This design was run with a modified .lib file in place of the original IHP SG13G2 PDK's. Gate delays, capacitances and power were changed (see the excerpt below), so these are not the results of the original IHP SG13G2. The PDK's .lef, .gds and wire RC files are unchanged.

### src/rtl/tx_uart.sv
// UART transmitter: serialises one byte per accepted request into a
// start / NB_DATA data (LSB first) / stop frame, timed by the baud tick.
module tx_uart #(
    parameter int NB_DATA         = 8,
    parameter int N_TICKS_PER_BIT = 16,
    parameter int N_STOP_TICKS    = 16,
    parameter int NB_COUNT        = 6,
    parameter int NB_DATA_COUNT   = 3
) (
    input  logic               i_clock,
    input  logic               i_reset,
    input  logic               i_tick,
    input  logic               i_tx_start,
    input  logic [NB_DATA-1:0] i_data,
    output logic               o_tx,
    output logic               o_tx_done_tick,
    output logic               o_busy
);

    typedef enum logic [1:0] {
        IDLE  = 2'd0,
        START = 2'd1,
        DATA  = 2'd2,
        STOP  = 2'd3
    } state_t;

    localparam logic [NB_COUNT-1:0]      LP_BIT_LAST  = NB_COUNT'(N_TICKS_PER_BIT - 1);
    localparam logic [NB_COUNT-1:0]      LP_STOP_LAST = NB_COUNT'(N_STOP_TICKS - 1);
    localparam logic [NB_DATA_COUNT-1:0] LP_DATA_LAST = NB_DATA_COUNT'(NB_DATA - 1);

    state_t                   r_state;
    state_t                   w_state_next;
    logic [NB_COUNT-1:0]      r_tick_cnt;
    logic [NB_COUNT-1:0]      w_tick_cnt_next;
    logic [NB_DATA_COUNT-1:0] r_bit_cnt;
    logic [NB_DATA_COUNT-1:0] w_bit_cnt_next;
    logic [NB_DATA-1:0]       r_shreg;
    logic [NB_DATA-1:0]       w_shreg_next;
    logic                     r_tx;
    logic                     w_tx_next;
    logic                     r_done;
    logic                     w_done_next;
    logic                     w_busy;

    // State register; the line and done pulse are registered alongside it.
    always_ff @(posedge i_clock) begin
        if (i_reset) begin
            r_state    <= IDLE;
            r_tick_cnt <= '0;
            r_bit_cnt  <= '0;
            r_shreg    <= '0;
            r_tx       <= 1'b1;
            r_done     <= 1'b0;
        end else begin
            r_state    <= w_state_next;
            r_tick_cnt <= w_tick_cnt_next;
            r_bit_cnt  <= w_bit_cnt_next;
            r_shreg    <= w_shreg_next;
            r_tx       <= w_tx_next;
            r_done     <= w_done_next;
        end
    end

    always_comb begin
        w_state_next    = r_state;
        w_tick_cnt_next = r_tick_cnt;
        w_bit_cnt_next  = r_bit_cnt;
        w_shreg_next    = r_shreg;
        case (r_state)
            IDLE: begin
                // A tick coinciding with acceptance is deliberately dropped.
                if (i_tx_start) begin
                    w_shreg_next    = i_data;
                    w_tick_cnt_next = '0;
                    w_state_next    = START;
                end
            end
            START: begin
                if (i_tick) begin
                    if (r_tick_cnt == LP_BIT_LAST) begin
                        w_tick_cnt_next = '0;
                        w_bit_cnt_next  = '0;
                        w_state_next    = DATA;
                    end else begin
                        w_tick_cnt_next = r_tick_cnt + NB_COUNT'(1);
                    end
                end
            end
            DATA: begin
                if (i_tick) begin
                    if (r_tick_cnt == LP_BIT_LAST) begin
                        w_tick_cnt_next = '0;
                        w_shreg_next    = r_shreg >> 1;
                        if (r_bit_cnt == LP_DATA_LAST) begin
                            w_state_next = STOP;
                        end else begin
                            w_bit_cnt_next = r_bit_cnt + NB_DATA_COUNT'(1);
                        end
                    end else begin
                        w_tick_cnt_next = r_tick_cnt + NB_COUNT'(1);
                    end
                end
            end
            STOP: begin
                if (i_tick) begin
                    if (r_tick_cnt == LP_STOP_LAST) begin
                        w_tick_cnt_next = '0;
                        w_state_next    = IDLE;
                    end else begin
                        w_tick_cnt_next = r_tick_cnt + NB_COUNT'(1);
                    end
                end
            end
            default: begin
                w_state_next = IDLE;
            end
        endcase
    end

    // Line level is derived from the next state so the pin moves with the state.
    always_comb begin
        w_tx_next   = 1'b1;
        w_done_next = 1'b0;
        w_busy      = (r_state != IDLE);
        case (w_state_next)
            START:   w_tx_next = 1'b0;
            DATA:    w_tx_next = w_shreg_next[0];
            default: w_tx_next = 1'b1;
        endcase
        if ((r_state == STOP) && i_tick && (r_tick_cnt == LP_STOP_LAST)) begin
            w_done_next = 1'b1;
        end
    end

    assign o_tx           = r_tx;
    assign o_tx_done_tick = r_done;
    assign o_busy         = w_busy;

endmodule

### config.mk
export PLATFORM = ihp-sg13g2
export DESIGN_NAME = tx_uart
export DESIGN_NICKNAME = d
export VERILOG_FILES = /design/src/rtl/tx_uart.sv
export SDC_FILE = /design/constraint.sdc
export NUM_CORES = 1
export LEC_CHECK = 0
export ABC_AREA = 1
export BUFFER_PORTS_ARGS = -buffer_cell sg13g2_buf_2
export CAP_MARGIN = 10
export CORE_AREA = 20 20 83 86
export CTS_CLUSTER_DIAMETER = 120
export DETAILED_ROUTE_END_ITERATION = 10
export DIE_AREA = 0 0 103 106
export HOLD_SLACK_MARGIN = 0.1
export LIB_FILES = /design/modified/sg13g2_stdcell_typ_1p20V_25C.lib
export PLACE_DENSITY = 0.9
export SLEW_MARGIN = 20
export SYNTH_ARGS = -nofsm -noshare
export SYNTH_HDL_FRONTEND = slang
export SYNTH_SLANG_ARGS = --single-unit
### constraint.sdc
create_clock -name i_clock -period 1.11 [get_ports i_clock]
set_input_delay 0.1665 -clock i_clock [delete_from_list [all_inputs] [get_ports i_clock]]
set_output_delay 0.1665 -clock i_clock [all_outputs]
set_load 0.01 [all_outputs]
### ihp-sg13g2_excerpts/config.mk
# Some lines of ihp-sg13g2/config.mk
# The design's config.mk overrides what is set with ?=.
export DONT_USE_CELLS += \
sg13g2_lgcp_1 \
sg13g2_sighold \
sg13g2_slgcp_1 \
sg13g2_dfrbp_2
export IO_PLACER_V ?= Metal2
export IO_PLACER_H ?= Metal3
export MIN_ROUTING_LAYER    ?= Metal2
export MAX_ROUTING_LAYER    ?= Metal5
### ihp-sg13g2_excerpts/tech.lef
# Some lines of ihp-sg13g2/lef/sg13g2_tech.lef
LAYER Metal1
  TYPE ROUTING ;
  DIRECTION HORIZONTAL ;
  PITCH 0.42 ;
  WIDTH 0.16 ;
END Metal1
LAYER Metal2
  TYPE ROUTING ;
  DIRECTION VERTICAL ;
  PITCH 0.48 ;
  WIDTH 0.20 ;
END Metal2
LAYER Metal3
  TYPE ROUTING ;
  DIRECTION HORIZONTAL ;
  PITCH 0.42 ;
  WIDTH 0.20 ;
END Metal3
LAYER Metal4
  TYPE ROUTING ;
  DIRECTION VERTICAL ;
  PITCH 0.48 ;
  WIDTH 0.20 ;
END Metal4
LAYER Metal5
  TYPE ROUTING ;
  DIRECTION HORIZONTAL ;
  PITCH 0.42 ;
  WIDTH 0.20 ;
END Metal5
# Some lines of ihp-sg13g2/lef/sg13g2_stdcell.lef
SITE CoreSite
  CLASS CORE ;
  SIZE 0.48 BY 3.78 ;
END CoreSite
### ihp-sg13g2_excerpts/setRC.tcl
# Some lines of ihp-sg13g2/setRC.tcl
# Resistance in kohm and capacitance in pF, per um of wire. Final timing uses extracted values instead.
set_layer_rc -layer Metal2 -resistance 2.53519E-03 -capacitance 1.69121E-04
set_layer_rc -layer Metal3 -resistance 1.54329E-03 -capacitance 1.82832E-04
set_layer_rc -layer Metal4 -resistance 6.31424E-04 -capacitance 1.66454E-04
set_layer_rc -layer Metal5 -resistance 6.84051E-04 -capacitance 8.57431E-05
set_wire_rc -signal -resistance 2.07259E-03 -capacitance 1.73072E-04
set_wire_rc -clock -resistance 2.48603E-03 -capacitance 1.44812E-04
### ihp-sg13g2_excerpts/modified/cells.lib
/* modified .lib (not the original values) */
/* An excerpt, not the whole library; the values are the modified ones that the flow read. It holds,
   for a selection of cell families, the type with the most instances after synthesis of run 1. It
   also covers part of the worst setup path after layout of run 1. Delay tables are given for some
   arcs of that path, cut to the rows and columns near its slews and loads. Further tables are
   examples, with their first few index points only. Other cells, attributes and tables are omitted.
   */
/* /design/modified/sg13g2_stdcell_typ_1p20V_25C.lib (modified) */
library (sg13g2_stdcell_typ_1p20V_25C) {
  delay_model : table_lookup;
  capacitive_load_unit (1,pf);
  leakage_power_unit : "1pW";
  time_unit : "1ns";
  voltage_unit : "1V";
  input_threshold_pct_fall : 50;
  input_threshold_pct_rise : 50;
  nom_voltage : 1.2;
  output_threshold_pct_fall : 50;
  output_threshold_pct_rise : 50;
  slew_lower_threshold_pct_fall : 20;
  slew_lower_threshold_pct_rise : 20;
  slew_upper_threshold_pct_fall : 80;
  slew_upper_threshold_pct_rise : 80;
  power_lut_template (POWER_7x7ds1) {
    variable_1 : input_transition_time;
    variable_2 : total_output_net_capacitance;
  }
  lu_table_template (TIMING_DELAY_7x7ds1) {
    variable_1 : input_net_transition;
    variable_2 : total_output_net_capacitance;
  }
  power_lut_template (passive_POWER_7x1ds1) {
    variable_1 : input_transition_time;
  }
  cell (sg13g2_a21o_1) {
    area : 12.7008;
    cell_leakage_power : 216.866;
    pin (X) {
      direction : "output";
      function : "((A1*A2)+B1)";
      timing () {
        related_pin : "A1";
        timing_sense : positive_unate;
        timing_type : combinational;
        cell_rise (TIMING_DELAY_7x7ds1) {
          index_1 ("0.0186, 0.0966");
          index_2 ("0.001, 0.0234, 0.039");
          values ( \
            "0.128422, 0.240821, 0.310802", \
            "0.185462, 0.29806, 0.368007" \
          );
        }
      }
    }
    pin (A1) {
      direction : "input";
      capacitance : 0.00255453;
    }
    pin (A2) {
      direction : "input";
      capacitance : 0.0026389;
    }
    pin (B1) {
      direction : "input";
      capacitance : 0.00247373;
    }
  }
  cell (sg13g2_and3_1) {
    area : 12.7008;
    cell_leakage_power : 167.195;
    pin (X) {
      direction : "output";
      function : "(A*B*C)";
      timing () {
        related_pin : "A";
        timing_sense : positive_unate;
        timing_type : combinational;
        cell_rise (TIMING_DELAY_7x7ds1) {
          index_1 ("0.0186, 0.0966");
          index_2 ("0.001, 0.0234, 0.039");
          values ( \
            "0.0997894, 0.183714, 0.232513", \
            "0.135087, 0.219578, 0.268697" \
          );
        }
      }
    }
    pin (A) {
      direction : "input";
      capacitance : 0.00200322;
    }
    pin (B) {
      direction : "input";
      capacitance : 0.00198638;
    }
    pin (C) {
      direction : "input";
      capacitance : 0.00199276;
    }
  }
  cell (sg13g2_buf_1) {
    area : 7.2576;
    pin (X) {
      direction : "output";
      function : "A";
      timing () {
        related_pin : "A";
        timing_sense : positive_unate;
        timing_type : combinational;
        cell_rise (TIMING_DELAY_7x7ds1) {
          index_1 ("0.0186, 0.0966");
          index_2 ("0.001, 0.0234, 0.039");
          values ( \
            "0.0700783, 0.162594, 0.224036", \
            "0.116994, 0.210411, 0.271954" \
          );
        }
      }
    }
    pin (A) {
      direction : "input";
      capacitance : 0.00219549;
    }
  }
  cell (sg13g2_buf_4) {
    area : 14.5152;
    cell_leakage_power : 350.848;
    pin (X) {
      direction : "output";
      function : "A";
    }
    pin (A) {
      direction : "input";
      capacitance : 0.00359109;
    }
  }
  cell (sg13g2_dfrbpq_1) {
    area : 48.9888;
    cell_leakage_power : 525.831;
    pin (Q) {
      direction : "output";
      function : "IQ";
    }
    pin (CLK) {
      direction : "input";
      capacitance : 0.00213265;
      internal_power () {
        rise_power (passive_POWER_7x1ds1) {
          index_1 ("0.0186, 0.0966, 0.174");
          values ( \
            "0.0079537, 0.00767556, 0.00769457" \
          );
        }
      }
    }
    pin (D) {
      direction : "input";
      capacitance : 0.00109311;
    }
    pin (RESET_B) {
      direction : "input";
      capacitance : 0.00391673;
    }
    ff (IQ,IQN) {
      clear : "RESET_B'";
      clocked_on : "CLK";
      next_state : "D";
    }
  }
  cell (sg13g2_dfrbpq_2) {
    area : 50.8032;
    pin (Q) {
      direction : "output";
      function : "IQ";
      timing () {
        related_pin : "CLK";
        timing_sense : non_unate;
        timing_type : rising_edge;
        cell_rise (TIMING_DELAY_7x7ds1) {
          index_1 ("0.0186, 0.0966");
          index_2 ("0.001, 0.0468");
          values ( \
            "0.19595, 0.279917", \
            "0.239883, 0.323838" \
          );
        }
      }
    }
    pin (CLK) {
      direction : "input";
      capacitance : 0.00213988;
    }
    pin (D) {
      direction : "input";
      capacitance : 0.00109593;
    }
    pin (RESET_B) {
      direction : "input";
      capacitance : 0.00395065;
    }
    ff (IQ,IQN) {
      clear : "RESET_B'";
      clocked_on : "CLK";
      next_state : "D";
    }
  }
  cell (sg13g2_inv_1) {
    area : 5.4432;
    cell_leakage_power : 69.9336;
    pin (Y) {
      direction : "output";
      function : "!(A)";
      timing () {
        related_pin : "A";
        timing_sense : negative_unate;
        timing_type : combinational;
        cell_rise (TIMING_DELAY_7x7ds1) {
          index_1 ("0.0186, 0.0966");
          index_2 ("0.001, 0.0234, 0.039");
          values ( \
            "0.0189195, 0.0781051, 0.117886", \
            "0.0366467, 0.117189, 0.158555" \
          );
        }
      }
    }
    pin (A) {
      direction : "input";
      capacitance : 0.00217926;
    }
  }
  cell (sg13g2_nand2_1) {
    area : 7.2576;
    cell_leakage_power : 117.806;
    pin (Y) {
      direction : "output";
      function : "!(A*B)";
      internal_power () {
        related_pin : "B";
        rise_power (POWER_7x7ds1) {
          index_1 ("0.0186, 0.0966");
          index_2 ("0.001, 0.0234");
          values ( \
            "0.00189897, 0.0020426", \
            "0.00175046, 0.00191008" \
          );
        }
      }
    }
    pin (A) {
      direction : "input";
      capacitance : 0.00251076;
    }
    pin (B) {
      direction : "input";
      capacitance : 0.00259096;
    }
  }
  cell (sg13g2_nand2_2) {
    area : 10.8864;
    pin (Y) {
      direction : "output";
      function : "!(A*B)";
      timing () {
        related_pin : "A";
        timing_sense : negative_unate;
        timing_type : combinational;
        cell_fall (TIMING_DELAY_7x7ds1) {
          index_1 ("0.0186, 0.0966");
          index_2 ("0.001, 0.0468, 0.078");
          values ( \
            "0.0255383, 0.118208, 0.179386", \
            "0.0447711, 0.156294, 0.218216" \
          );
        }
      }
    }
    pin (A) {
      direction : "input";
      capacitance : 0.00486471;
    }
    pin (B) {
      direction : "input";
      capacitance : 0.00497042;
    }
  }
  cell (sg13g2_nand3_1) {
    area : 9.072;
    pin (Y) {
      direction : "output";
      function : "!(A*B*C)";
      timing () {
        related_pin : "C";
        timing_sense : negative_unate;
        timing_type : combinational;
        cell_fall (TIMING_DELAY_7x7ds1) {
          index_1 ("0.0186, 0.0966, 0.174");
          index_2 ("0.001, 0.0234");
          values ( \
            "0.052579, 0.177112", \
            "0.0762615, 0.205862", \
            "0.0918979, 0.230168" \
          );
        }
      }
    }
    pin (A) {
      direction : "input";
      capacitance : 0.0025054;
    }
    pin (B) {
      direction : "input";
      capacitance : 0.00261826;
    }
    pin (C) {
      direction : "input";
      capacitance : 0.00259188;
    }
  }
  cell (sg13g2_nor2_1) {
    area : 7.2576;
    cell_leakage_power : 140.97;
    pin (Y) {
      direction : "output";
      function : "!(A+B)";
      timing () {
        related_pin : "A";
        timing_sense : negative_unate;
        timing_type : combinational;
        cell_rise (TIMING_DELAY_7x7ds1) {
          index_1 ("0.0186, 0.0966");
          index_2 ("0.001, 0.0234, 0.039");
          values ( \
            "0.0457232, 0.18848, 0.286339", \
            "0.0715156, 0.222404, 0.320592" \
          );
        }
      }
    }
    pin (A) {
      direction : "input";
      capacitance : 0.00246295;
    }
    pin (B) {
      direction : "input";
      capacitance : 0.00236444;
    }
  }
  cell (sg13g2_o21ai_1) {
    area : 9.072;
    cell_leakage_power : 181.095;
    pin (Y) {
      direction : "output";
      function : "!((A1+A2)*B1)";
      timing () {
        related_pin : "A1";
        timing_sense : negative_unate;
        timing_type : combinational;
        cell_rise (TIMING_DELAY_7x7ds1) {
          index_1 ("0.0186, 0.0966");
          index_2 ("0.001, 0.0234, 0.039");
          values ( \
            "0.0701836, 0.234808, 0.347533", \
            "0.100116, 0.268834, 0.381856" \
          );
        }
      }
      internal_power () {
        related_pin : "B1";
        rise_power (POWER_7x7ds1) {
          index_1 ("0.0186, 0.0966");
          index_2 ("0.001, 0.0234");
          values ( \
            "0.00141543, 0.00184466", \
            "0.00128725, 0.0016474" \
          );
        }
      }
    }
    pin (A1) {
      direction : "input";
      capacitance : 0.00246123;
    }
    pin (A2) {
      direction : "input";
      capacitance : 0.00243864;
    }
    pin (B1) {
      direction : "input";
      capacitance : 0.00234303;
    }
  }
  cell (sg13g2_tiehi) {
    area : 7.2576;
    cell_leakage_power : 81.8732;
    pin (L_HI) {
      direction : "output";
      function : "1";
    }
  }
}
Results with the modified .lib:
; Cells and area after synthesis of run 1, for the excerpt's cell types
[synth_cell_usage]
columns = cell, n, area_um2
row1 = inv_1, 42, 228.6
row2 = nand2_1, 38, 275.8
row3 = o21ai_1, 27, 244.9
row4 = dfrbpq_1, 21, 1028.8
row5 = nand3_1, 10, 90.7
row6 = nor2_1, 7, 50.8
row7 = a21o_1, 2, 25.4
row8 = buf_4, 1, 14.5
row9 = and3_1, 1, 12.7
row10 = nand2_2, 1, 10.9
row11 = buf_1, 1, 7.3
row12 = tiehi, 1, 7.3
row13 = other types (9), 15, 152.4
row14 = all cells, 167, 2150.1

; Cell delays on the worst setup path of the routed design of run 1
; With extracted wires. A load is pins plus wire; the timer also models wire resistance, so a delay can differ from the table's value at that load.
[layout_path_start]
path_kind = register -> register
launch_clock_arrival_ns = 0.2983
[layout_path_arcs]
columns = cell, pins, edges, wire_delay_in_ns, in_slew_ns, output_load_pF, cell_delay_ns
row1 = dfrbpq_2, CLK->Q, rise->rise, 0.0000, 0.0856, 0.0081, 0.2467
row2 = nand3_1, C->Y, rise->fall, 0.0001, 0.0369, 0.0101, 0.1093
row3 = nor2b_2, A->Y, fall->rise, 0.0001, 0.0973, 0.0145, 0.1046
row4 = buf_1, A->X, rise->rise, 0.0002, 0.0937, 0.0065, 0.1383
row5 = nand2_1, A->Y, rise->fall, 0.0000, 0.0534, 0.0092, 0.0715
row6 = nand2_1, A->Y, fall->rise, 0.0001, 0.0702, 0.0047, 0.0455
row7 = nand2_1, A->Y, rise->fall, 0.0000, 0.0417, 0.0028, 0.0413
row8 = inv_1, A->Y, fall->rise, 0.0000, 0.0308, 0.0088, 0.0434
row9 = nand2_2, A->Y, rise->fall, 0.0001, 0.0407, 0.0093, 0.0487
row10 = nor2_1, A->Y, fall->rise, 0.0000, 0.0386, 0.0038, 0.0707
row11 = nand2_1, B->Y, rise->fall, 0.0000, 0.0646, 0.0042, 0.0590
row12 = nand2_1, A->Y, fall->rise, 0.0000, 0.0366, 0.0030, 0.0311
row13 = inv_1, A->Y, rise->fall, 0.0000, 0.0298, 0.0017, 0.0225
[layout_capture]
arrival_ns = 1.3318
required_time_ns = 1.2956
slack_ns = -0.0361

Results with the modified .lib:
==> flow_summary.yaml, run 1 <==
drt:
  wire_per_inst_um: 16.5
  drt-pass1-iter-count: 4
  routed_wl_um: 3690
  avgViaCountPerCell: 5.06
  drt_iter0_markers: 98
  ant_nets: 0
  routed-via-count: 1129
  drc: 0
sta:
  fin_ws_ns: -0.0361
  worst_pin_slew_ns: 0.191
  drv_fanout: 0
  period_needed_ns: 1.15
  max-slew-margin-rel_pct: 92.4
  setup_tns_ns: -0.0497
  final.period_utilization_pct: 103
  finClkSkew_ns: 0.00570
  hold_violations: 0
  rsz0062_at_grt: "true"
  setup_viol_count_final: 6
  fmax_ghz: 0.872
  final_max_slew_viol_count: 0
die:
  core_mm2: 0.00377
  placementRows: 16
  start_util_pct: 57.0
  die_h_um: 106
  ios: 15
  tapCellCount: 0
  die_area_mm2: 0.0109
  die_x_um: 103
pwr:
  p_comb_share_pct: 9.8
  clockPowerShare_pct: 21.6
  powerDensity_mw_per_mm2: 416
  internal_power_w: 0.000874
  max-vdd-ir-drop_mv: 9.17
  p_sw_w: 0.000231
  sw_frac_of_total_pct: 20.9
  p_leak_nw: 107
  power.share.sequential_pct: 68.6
status:
  failed_checks: "setup timing"
  status: "finished, violations left"
global_routing:
  grt_start_max_net_pins: 9
  grt_antenna_before_repair: 0
  grt_first_pass_wirelength_um: 5980
  grt_usage_pct: 5.11
  grt_pass1_vias: 1037
  gr-total-overflow: 0
finish:
  n_fill_cell: 198
  antennaDiodeCount: 0
  nNetsFinal: 234
  multi_input_area_um2: 878
  drive_above_1_share_pct: 16.1
  synthToLayoutAreaGrowth_pct: 23.4
  final_cell_mix: "40 x inv_1, 33 x nand2_1, 27 x o21ai_1, 21 x tiehi, 19 x buf_2"
  regArea_mm2: 0.00103
  final_common_cell: "inv_1"
clock_tree:
  clk_latency_ns: 0.30
  clkTransAtPathRegs_ns: 0.09
  htreeDepth: 2
  clock_sinks: 21
  cts_buffer_depth: 2
  cts_tree: "done"
  cts_buffers: 5
  cts_root_buffer: "buf_2"
setup_path:
  cp_top_family: "simple AND/OR/NAND/NOR gates"
  crit_fanout: 4
  critPathMaxStageDelay_ns: 0.25
  startpoint: "r_tick_cnt[0]"
  path_cells: "nand3_1, nor2b_2, buf_1, nand2_1, nand2_1, nand2_1, inv_1, nand2_2, nor2_1, nand2_1, nand2_1, inv_1"
  cp-end-kind: "flip-flop"
  r2r-start: "r_tick_cnt[0]"
  crit_required_ns: 1.30
  worst_path_max_delay_cell: "dfrbpq_2"
  cp-start-kind: "flip-flop"
  arrival_ns: 1.33
  path_class: "reg -> reg"
  cpMostUsedCell: "nand2_1"
  cp.depth: 12
  ff2ff_path_depth: 12
  path_buf_inv: 3
placed_design:
  place.gp.congestion: 0.533
  dp_hpwl_um: 2880
  numPortBuffers: 14
  place_ws_ns: -0.0372
yosys:
  yosysWarnings: 1
  avgSynthCellArea_um2: 12.9
  seq_area_frac_synth_pct: 47.8
  yosys.cell_types.count: 21
  yosys_register_bits: 21
  syn_area_mm2: 0.00215
  netlist_instances: 167
worst_hold_path:
  hold_path_depth: 4
  worstHoldStart: "i_reset"
  min_path_type: "in -> reg"
flow_run:
  cap_violations: 0
worst min-delay path: cells and delay by family:
kind                   cells  cell delay, ns
AO/OA/AOI/OAI              1            0.08
buffers and inverters      2            0.12
AND/OR/NAND/NOR            1            0.05
cell usage after synthesis (all sizes together):
master	count	area [um2]
tiehi	1	7.26
dfrbpq	21	1030
buf	2	21.8
nor2b	3	30.8
nor2	7	50.8
and3	1	12.7
a21o	2	25.4
inv	43	240
nand2	39	287
a21oi	1	9.07
and2	1	9.07
nand4	2	21.8
nand2b	5	45.4
nand3	10	90.7
o21ai	27	245
nor3	2	25.4
power by group through the flow:
| stage | clock network [W] | registers, W | logic, W |
|---|---|---|---|
| global route | 0.000276 | 0.000757 | 0.000125 |
| finish | 0.000239 | 0.000758 | 0.000108 |
| floorplan | 0 | 0.000773 | 0.0000621 |
| global placement | 0 | 0.000773 | 0.0000922 |
| CTS | 0.000248 | 0.000755 | 0.000102 |
| detailed placement | 0 | 0.000774 | 0.0000980 |
state kept, by name, summed over array words and instances, names as in the netlist:
name,flops
r_state,2
o_tx,1
r_tick_cnt,6
o_tx_done_tick,1
r_shreg,8
r_bit_cnt,3
worst paths after layout:
kind                                      end  slack, ns
worst max register to register           o_tx      -0.04
worst min register to register   r_bit_cnt[2]       0.38
worst min-delay path            r_tick_cnt[5]       0.13
worst max-delay path                     o_tx      -0.04
area by class of cell:
cell class,count,area share [%]
inverters,43,9.17
repair buffers,30,10.5
multi-input cells,100,33.1
clock buffers,8,2.53
flip-flops and latches,21,39.0
tie cells,21,5.75
cells by family (layout without fill, tap and decap cells):
logic type	Yosys count	in the layout	share of synthesized area [%]
buffers and inverters	45	81	12.2
DFF	21	21	47.8
AOI/OAI and AO/OA	30	30	13.0
other	1	21	0.338
and+or+nand+nor	70	70	26.7
layer usage:
metal | wire (um) | up-vias | GRT usage (%)
Metal5 | 0 | - | 0
Metal1 | - | 615 | -
Metal3 | 1530 | 31 | 7.08
Metal2 | 2030 | 483 | 14.5
Metal4 | 128 | 0 | 0
through the flow:
step	total power, W	util (%)	instance area [um2]	std cells	hold WS (ns)
floorplan	0.000835	-	2300	187	0.232
CTS	0.00110	68.8	2590	221	0.126
detailed placement	0.000872	65.7	2480	210	0.348
global route	0.00116	70.3	2650	223	0.121
finish	0.00110	70.3	2650	223	0.134
global placement	0.000865	65.7	2480	210	0.341
timing repair:
| item | 4_1_cts | 5_1_grt |
|---|---|---|
| resized for setup | 0 | 13 |
| endpoints found under the hold margin | 2 | 0 |
| setup buffers | 1 | 2 |
| hold buffers | 2 | 0 |
| pin swaps | 0 | 4 |
| endpoints found under the setup margin | 7 | 18 |
No activity file was read; power rests on OpenSTA's default activity.
==> run 2, diff against run 1 <==
ABC_AREA = 0   (was 1)
HOLD_SLACK_MARGIN = 0.02   (was 0.1)
PLACE_DENSITY = 0.85   (was 0.9)
Results with the modified .lib:
==> flow_summary.yaml, run 2 <==
status:
  status: "finished, violations left"
  failed_checks: "setup timing"
die:
  start_util_pct: 52.4
  core_mm2: 0.00377
  ios: 15
  placementRows: 16
  die_area_mm2: 0.0109
  die_x_um: 103
  tapCellCount: 0
  die_h_um: 106
drt:
  routed_wl_um: 4230
  wire_per_inst_um: 21.7
  drt_iter0_markers: 66
  routed-via-count: 1095
  drc: 0
  avgViaCountPerCell: 5.62
  drt-pass1-iter-count: 4
  ant_nets: 0
yosys:
  yosys.cell_types.count: 29
  synth_flop_cell: "dfrbpq_1"
  yosysWarnings: 1
  synth.most_common_cell: "dfrbpq_1"
  netlist_instances: 119
  avgSynthCellArea_um2: 16.6
  synth_common_cells: "21 x dfrbpq_1, 16 x a21oi_1, 11 x nand2_1, 9 x nor2_1, 9 x nor3_1"
  syn_area_mm2: 0.00198
  seq_area_frac_synth_pct: 52.1
  yosysTopAreaCell: "dfrbpq_1"
  synth_top_area_share_pct: 52.1
  yosys_register_bits: 21
  synth_area_leaders: "dfrbpq_1 52%, a21oi_1 7.3%, nor3_1 4.1%"
sta:
  finClkSkew_ns: 0.00391
  fmax_ghz: 0.773
  rsz0062_at_grt: "true"
  setup_tns_ns: -2.24
  period_needed_ns: 1.29
  final_max_slew_viol_count: 0
  final.period_utilization_pct: 117
  setup_viol_count_final: 19
  max-slew-margin-rel_pct: 90.8
  fin_ws_ns: -0.183
  drv_fanout: 0
  hold_violations: 0
  worst_pin_slew_ns: 0.232
global_routing:
  grt_usage_pct: 5.64
  gr-total-overflow: 0
  grt_antenna_before_repair: 0
  grt_pass1_vias: 1107
  grt_first_pass_wirelength_um: 6680
  grt_start_max_net_pins: 9
setup_path:
  arrival_ns: 1.43
  cp-end-kind: "flip-flop"
  cp-start-kind: "flip-flop"
  crit_required_ns: 1.25
  crit_fanout: 3
  path_class: "reg -> reg"
finish:
  n_fill_cell: 167
  final_cell_mix: "30 x buf_1, 25 x buf_2, 21 x tiehi, 18 x dfrbpq_1, 11 x a21oi_1"
  regArea_mm2: 0.00103
  final_common_cell: "buf_1"
  design_area_mm2: 0.00274
  fin_util_pct: 72.6
  top_regs: "r_shreg: 8 flops, r_tick_cnt: 6 flops, r_bit_cnt: 3 flops"
  multi_input_area_um2: 942
  nNetsFinal: 206
  top_register: "r_shreg"
  antennaDiodeCount: 0
  largest_reg_flops: 8
  stdcell_count: 195
  synthToLayoutAreaGrowth_pct: 38.8
  drive_above_1_share_pct: 28.2
pwr:
  p_total_w: 0.00108
  p_leak_nw: 107
  max-vdd-ir-drop_mv: 6.67
  powerDensity_mw_per_mm2: 395
clock_tree:
  clock_sinks: 21
  clk_latency_ns: 0.27
  cts_buffers: 5
  cts_buffer_depth: 2
  cts_tree: "done"
  htreeDepth: 2
  clkTransAtPathRegs_ns: 0.08
  cts_root_buffer: "buf_2"
placed_design:
  numPortBuffers: 14
  place.gp.congestion: 0.489
  placed_cell_area_mm2: 0.00240
  dp_hpwl_um: 2820
  dpl.cell_count: 175
flow_run:
  cap_violations: 0
worst_hold_path:
  min_path_type: "in -> reg"
[run 2: cell count changes after synthesis, moves of 6 or more]
cell,change
o21ai_1,-21
nand3_1,-6
inv_1,-37
nand2_1,-27
a22oi_1,+7
nor3_1,+8
a21oi_1,+15
[run 2: routing by layer]
| metal | routed length (um) | part of all wire (%) | track usage (%) | vias to the layer above |
|---|---|---|---|---|
| Metal1 | - | - | - | 562 |
| Metal2 | 2360 | 56 | 16.1 | 490 |
| Metal3 | 1640 | 39 | 7.70 | 43 |
| Metal4 | 220 | 5.2 | 0 | 0 |
| Metal5 | 0 | 0 | 0 | - |
[run 2: cell type report]
type | count | share of cell area (%)
tie cells | 21 | 5.56
flip-flops and latches | 21 | 37.7
repair buffers | 53 | 18.9
inverters | 5 | 0.993
multi-input cells | 87 | 34.3
clock buffers | 8 | 2.45
[run 2: final timing paths]
check | slack (ns) | from | endpoint | depth (start not counted)
max | -0.18 | r_tick_cnt[2] | o_tx | 5
min | 0.08 | i_reset | r_state[1] | 2
max reg2reg | -0.18 | r_tick_cnt[2] | o_tx | 5
min reg2reg | 0.39 | r_shreg[5] | r_shreg[5] | 2
[run 2: per-stage QoR]
step / hold WS, ns / setup slack [ns]
2_1_floorplan: 0.296 / -0.160
3_3_place_gp: 0.348 / -0.0893
3_5_place_dp: 0.359 / -0.167
4_1_cts: 0.0714 / -0.110
5_1_grt: 0.0603 / -0.263
6_report: 0.0840 / -0.183
[run 2: timing repair]
| item | in CTS | in global routing |
|---|---|---|
| gates resized for setup | 17 | 14 |
| pin swaps | 20 | 14 |
| endpoints found under the hold margin | 0 | 0 |
| hold buffers | 0 | 0 |
| setup endpoints to repair | 20 | 22 |
| setup buffers | 7 | 6 |
[run 2: cell families after synthesis]
kind of cell	share of synthesized area, %
AND/OR/NAND/NOR	25.0
AO/OA/AOI/OAI	13.9
flip-flops	52.1
buffers and inverters	4.78
XOR/XNOR	2.94
multiplexers	0.918
other	0.367
[run 2: critical path: stages (launching register included)]
cell and delay (ns):
dfrbpq_2 0.25, nand4_1 0.18, nor4_2 0.23, mux2_1 0.32, nor2_2 0.09, o21ai_1 0.10
[run 2: power breakdown]
group          switching (W)  internal (W)  total, W
Combinational      0.0000594     0.0000433  0.000103
Clock               0.000140     0.0000842  0.000224
Sequential        0.00000791      0.000747  0.000755
Total               0.000207      0.000875   0.00108
==> run 3, diff against run 2 <==
ABC_AREA = 1   (was 0)
PLACE_DENSITY = 0.9   (was 0.85)
Results with the modified .lib:
==> flow_summary.yaml, run 3 (synthesis results as in run 1) <==
status:
  status: "finished, violations left"
  failed_checks: "setup timing"
finish:
  antennaDiodeCount: 0
  drive_above_1_share_pct: 16.2
  nNetsFinal: 233
  design_area_mm2: 0.00264
  synthToLayoutAreaGrowth_pct: 22.6
  largest_reg_flops: 8
  top_regs: "r_shreg: 8 flops, r_tick_cnt: 6 flops, r_bit_cnt: 3 flops"
  final_common_cell: "inv_1"
  top_register: "r_shreg"
  final_cell_mix: "40 x inv_1, 33 x nand2_1, 27 x o21ai_1, 21 x tiehi, 19 x buf_2"
sta:
  worst_pin_slew_ns: 0.191
  max-slew-margin-rel_pct: 92.4
  hold_violations: 0
  setup_viol_count_final: 2
  hold_ws_ns: 0.109
  finClkSkew_ns: 0.00502
  drv_fanout: 0
  fmax_ghz: 0.877
  fin_ws_ns: -0.0304
  rsz0062_at_grt: "true"
  period_needed_ns: 1.14
  final.period_utilization_pct: 103
  final_max_slew_viol_count: 0
placed_design:
  place_ws_ns: -0.0372
  place.gp.congestion: 0.533
  placed_cell_area_mm2: 0.00248
  dp_hpwl_um: 2880
  numPortBuffers: 14
die:
  die_x_um: 103
  ios: 15
  core_mm2: 0.00377
  start_util_pct: 57.0
  die_h_um: 106
  die_area_mm2: 0.0109
  placementRows: 16
  tapCellCount: 0
clock_tree:
  cts_buffer_depth: 2
  clk_latency_ns: 0.30
  cts_buffers: 5
  clock_sinks: 21
  cts_tree: "done"
  clkTransAtPathRegs_ns: 0.08
  cts_root_buffer: "buf_2"
  htreeDepth: 2
global_routing:
  grt_start_max_net_pins: 9
  grt_first_pass_wirelength_um: 5950
  gr-total-overflow: 0
  grt_antenna_before_repair: 0
  grt_usage_pct: 5.08
  grt_pass1_vias: 1032
drt:
  wire_per_inst_um: 16.7
  routed-via-count: 1128
  drc: 0
  drt_iter0_markers: 87
  drt-pass1-iter-count: 4
  ant_nets: 0
  avgViaCountPerCell: 5.08
  routed_wl_um: 3700
setup_path:
  crit_fanout: 4
  arrival_ns: 1.33
  critPathMaxStageDelay_ns: 0.25
  r2r_end: "o_tx"
  cp-end-kind: "flip-flop"
  cpMostUsedCell: "nand2_1"
  worst_path_max_delay_cell: "dfrbpq_2"
  crit_required_ns: 1.30
  worst-r2r-setup-slack_ns: -0.03
  ff2ff_path_depth: 12
  path_buf_inv: 3
  path_cells: "nand3_1, nor2b_2, buf_1, nand2_1, nand2_1, nand2_1, inv_1, nand2_2, nor2_1, nand2_1, nand2_1, inv_1"
  path_class: "reg -> reg"
  cp-start-kind: "flip-flop"
  cp_top_family: "simple AND/OR/NAND/NOR gates"
  r2r-start: "r_tick_cnt[0]"
pwr:
  powerDensity_mw_per_mm2: 418
  max-vdd-ir-drop_mv: 15.6
  p_leak_nw: 108
worst_hold_path:
  hold_path_depth: 5
  min_path_type: "in -> reg"
  holdPathEnd: "r_shreg[7]"
  worstHoldStart: "i_data[7]"
flow_run:
  cap_violations: 0
[run 3: cell count changes in the layout (fill, tap and decap cells not counted), moves of 4 or more]
cell,previous run,this run
nand3_1,4,10
buf_1,30,16
buf_2,25,19
nor3_1,5,1
inv_1,5,40
buf_8,6,1
nor3_2,5,1
nand2_2,1,6
a21oi_2,5,0
o21ai_1,6,27
nand2_1,10,33
a21oi_1,11,1
a22oi_1,7,0
[run 3: worst max-delay path by stage]
stage                             start          to  cells past startpoint
after global routing      r_tick_cnt[1]  r_shreg[6]                     10
final                     r_tick_cnt[0]        o_tx                     12
after floorplan           r_tick_cnt[0]  r_shreg[1]                     10
after global placement           i_tick  r_shreg[4]                      8
after detailed placement         i_tick  r_shreg[3]                     10
after CTS                 r_tick_cnt[2]  r_shreg[6]                     10
[run 3: final cells by class]
| type | count | area (um2) |
|---|---|---|
| Clock buffer | 8 | 67.1 |
| Timing Repair Buffer | 29 | 261 |
| Tie cell | 21 | 152 |
| Fill cell | 200 | 1140 |
| Sequential cell | 21 | 1030 |
| Multi-Input combinational cell | 100 | 878 |
| Inverter | 43 | 243 |
[run 3: layer usage]
metal | vias to the layer above | wire, um | track usage, %
Metal3 | 35 | 1530 | 7.08
Metal4 | 0 | 139 | 0
Metal1 | 613 | - | -
Metal2 | 480 | 2030 | 14.3
Metal5 | - | 0 | 0
[run 3: power by group]
part,internal [W],switching (W)
Clock,0.0000841,0.000154
Sequential,0.000750,0.00000806
Combinational,0.0000390,0.0000679
[run 3: tightest hold or removal path, delay by kind of cell]
kind	cells	cell delay, ns
AO/OA/AOI/OAI	1	0.04
buffers and inverters	2	0.10
AND/OR/NAND/NOR	2	0.07
[run 3: stage by stage]
step | cells | util [%] | total power (W) | TNS, ns
floorplan | 187 | - | 0.000835 | 0
global placement | 210 | 65.7 | 0.000865 | 0
detailed placement | 210 | 65.7 | 0.000872 | -0.223
CTS | 219 | 67.9 | 0.00110 | 0
global route | 222 | 69.9 | 0.00116 | -1.37
finish | 222 | 69.9 | 0.00110 | -0.0314
[run 3: repair_timing]
action / CTS / global route
hold buffers: 0 / 1
resized for setup: 0 / 13
pin swaps: 0 / 4
setup buffers: 1 / 2
endpoints found under the hold margin: 0 / 1
endpoints found under the setup margin: 7 / 18
cloned: 0 / 0
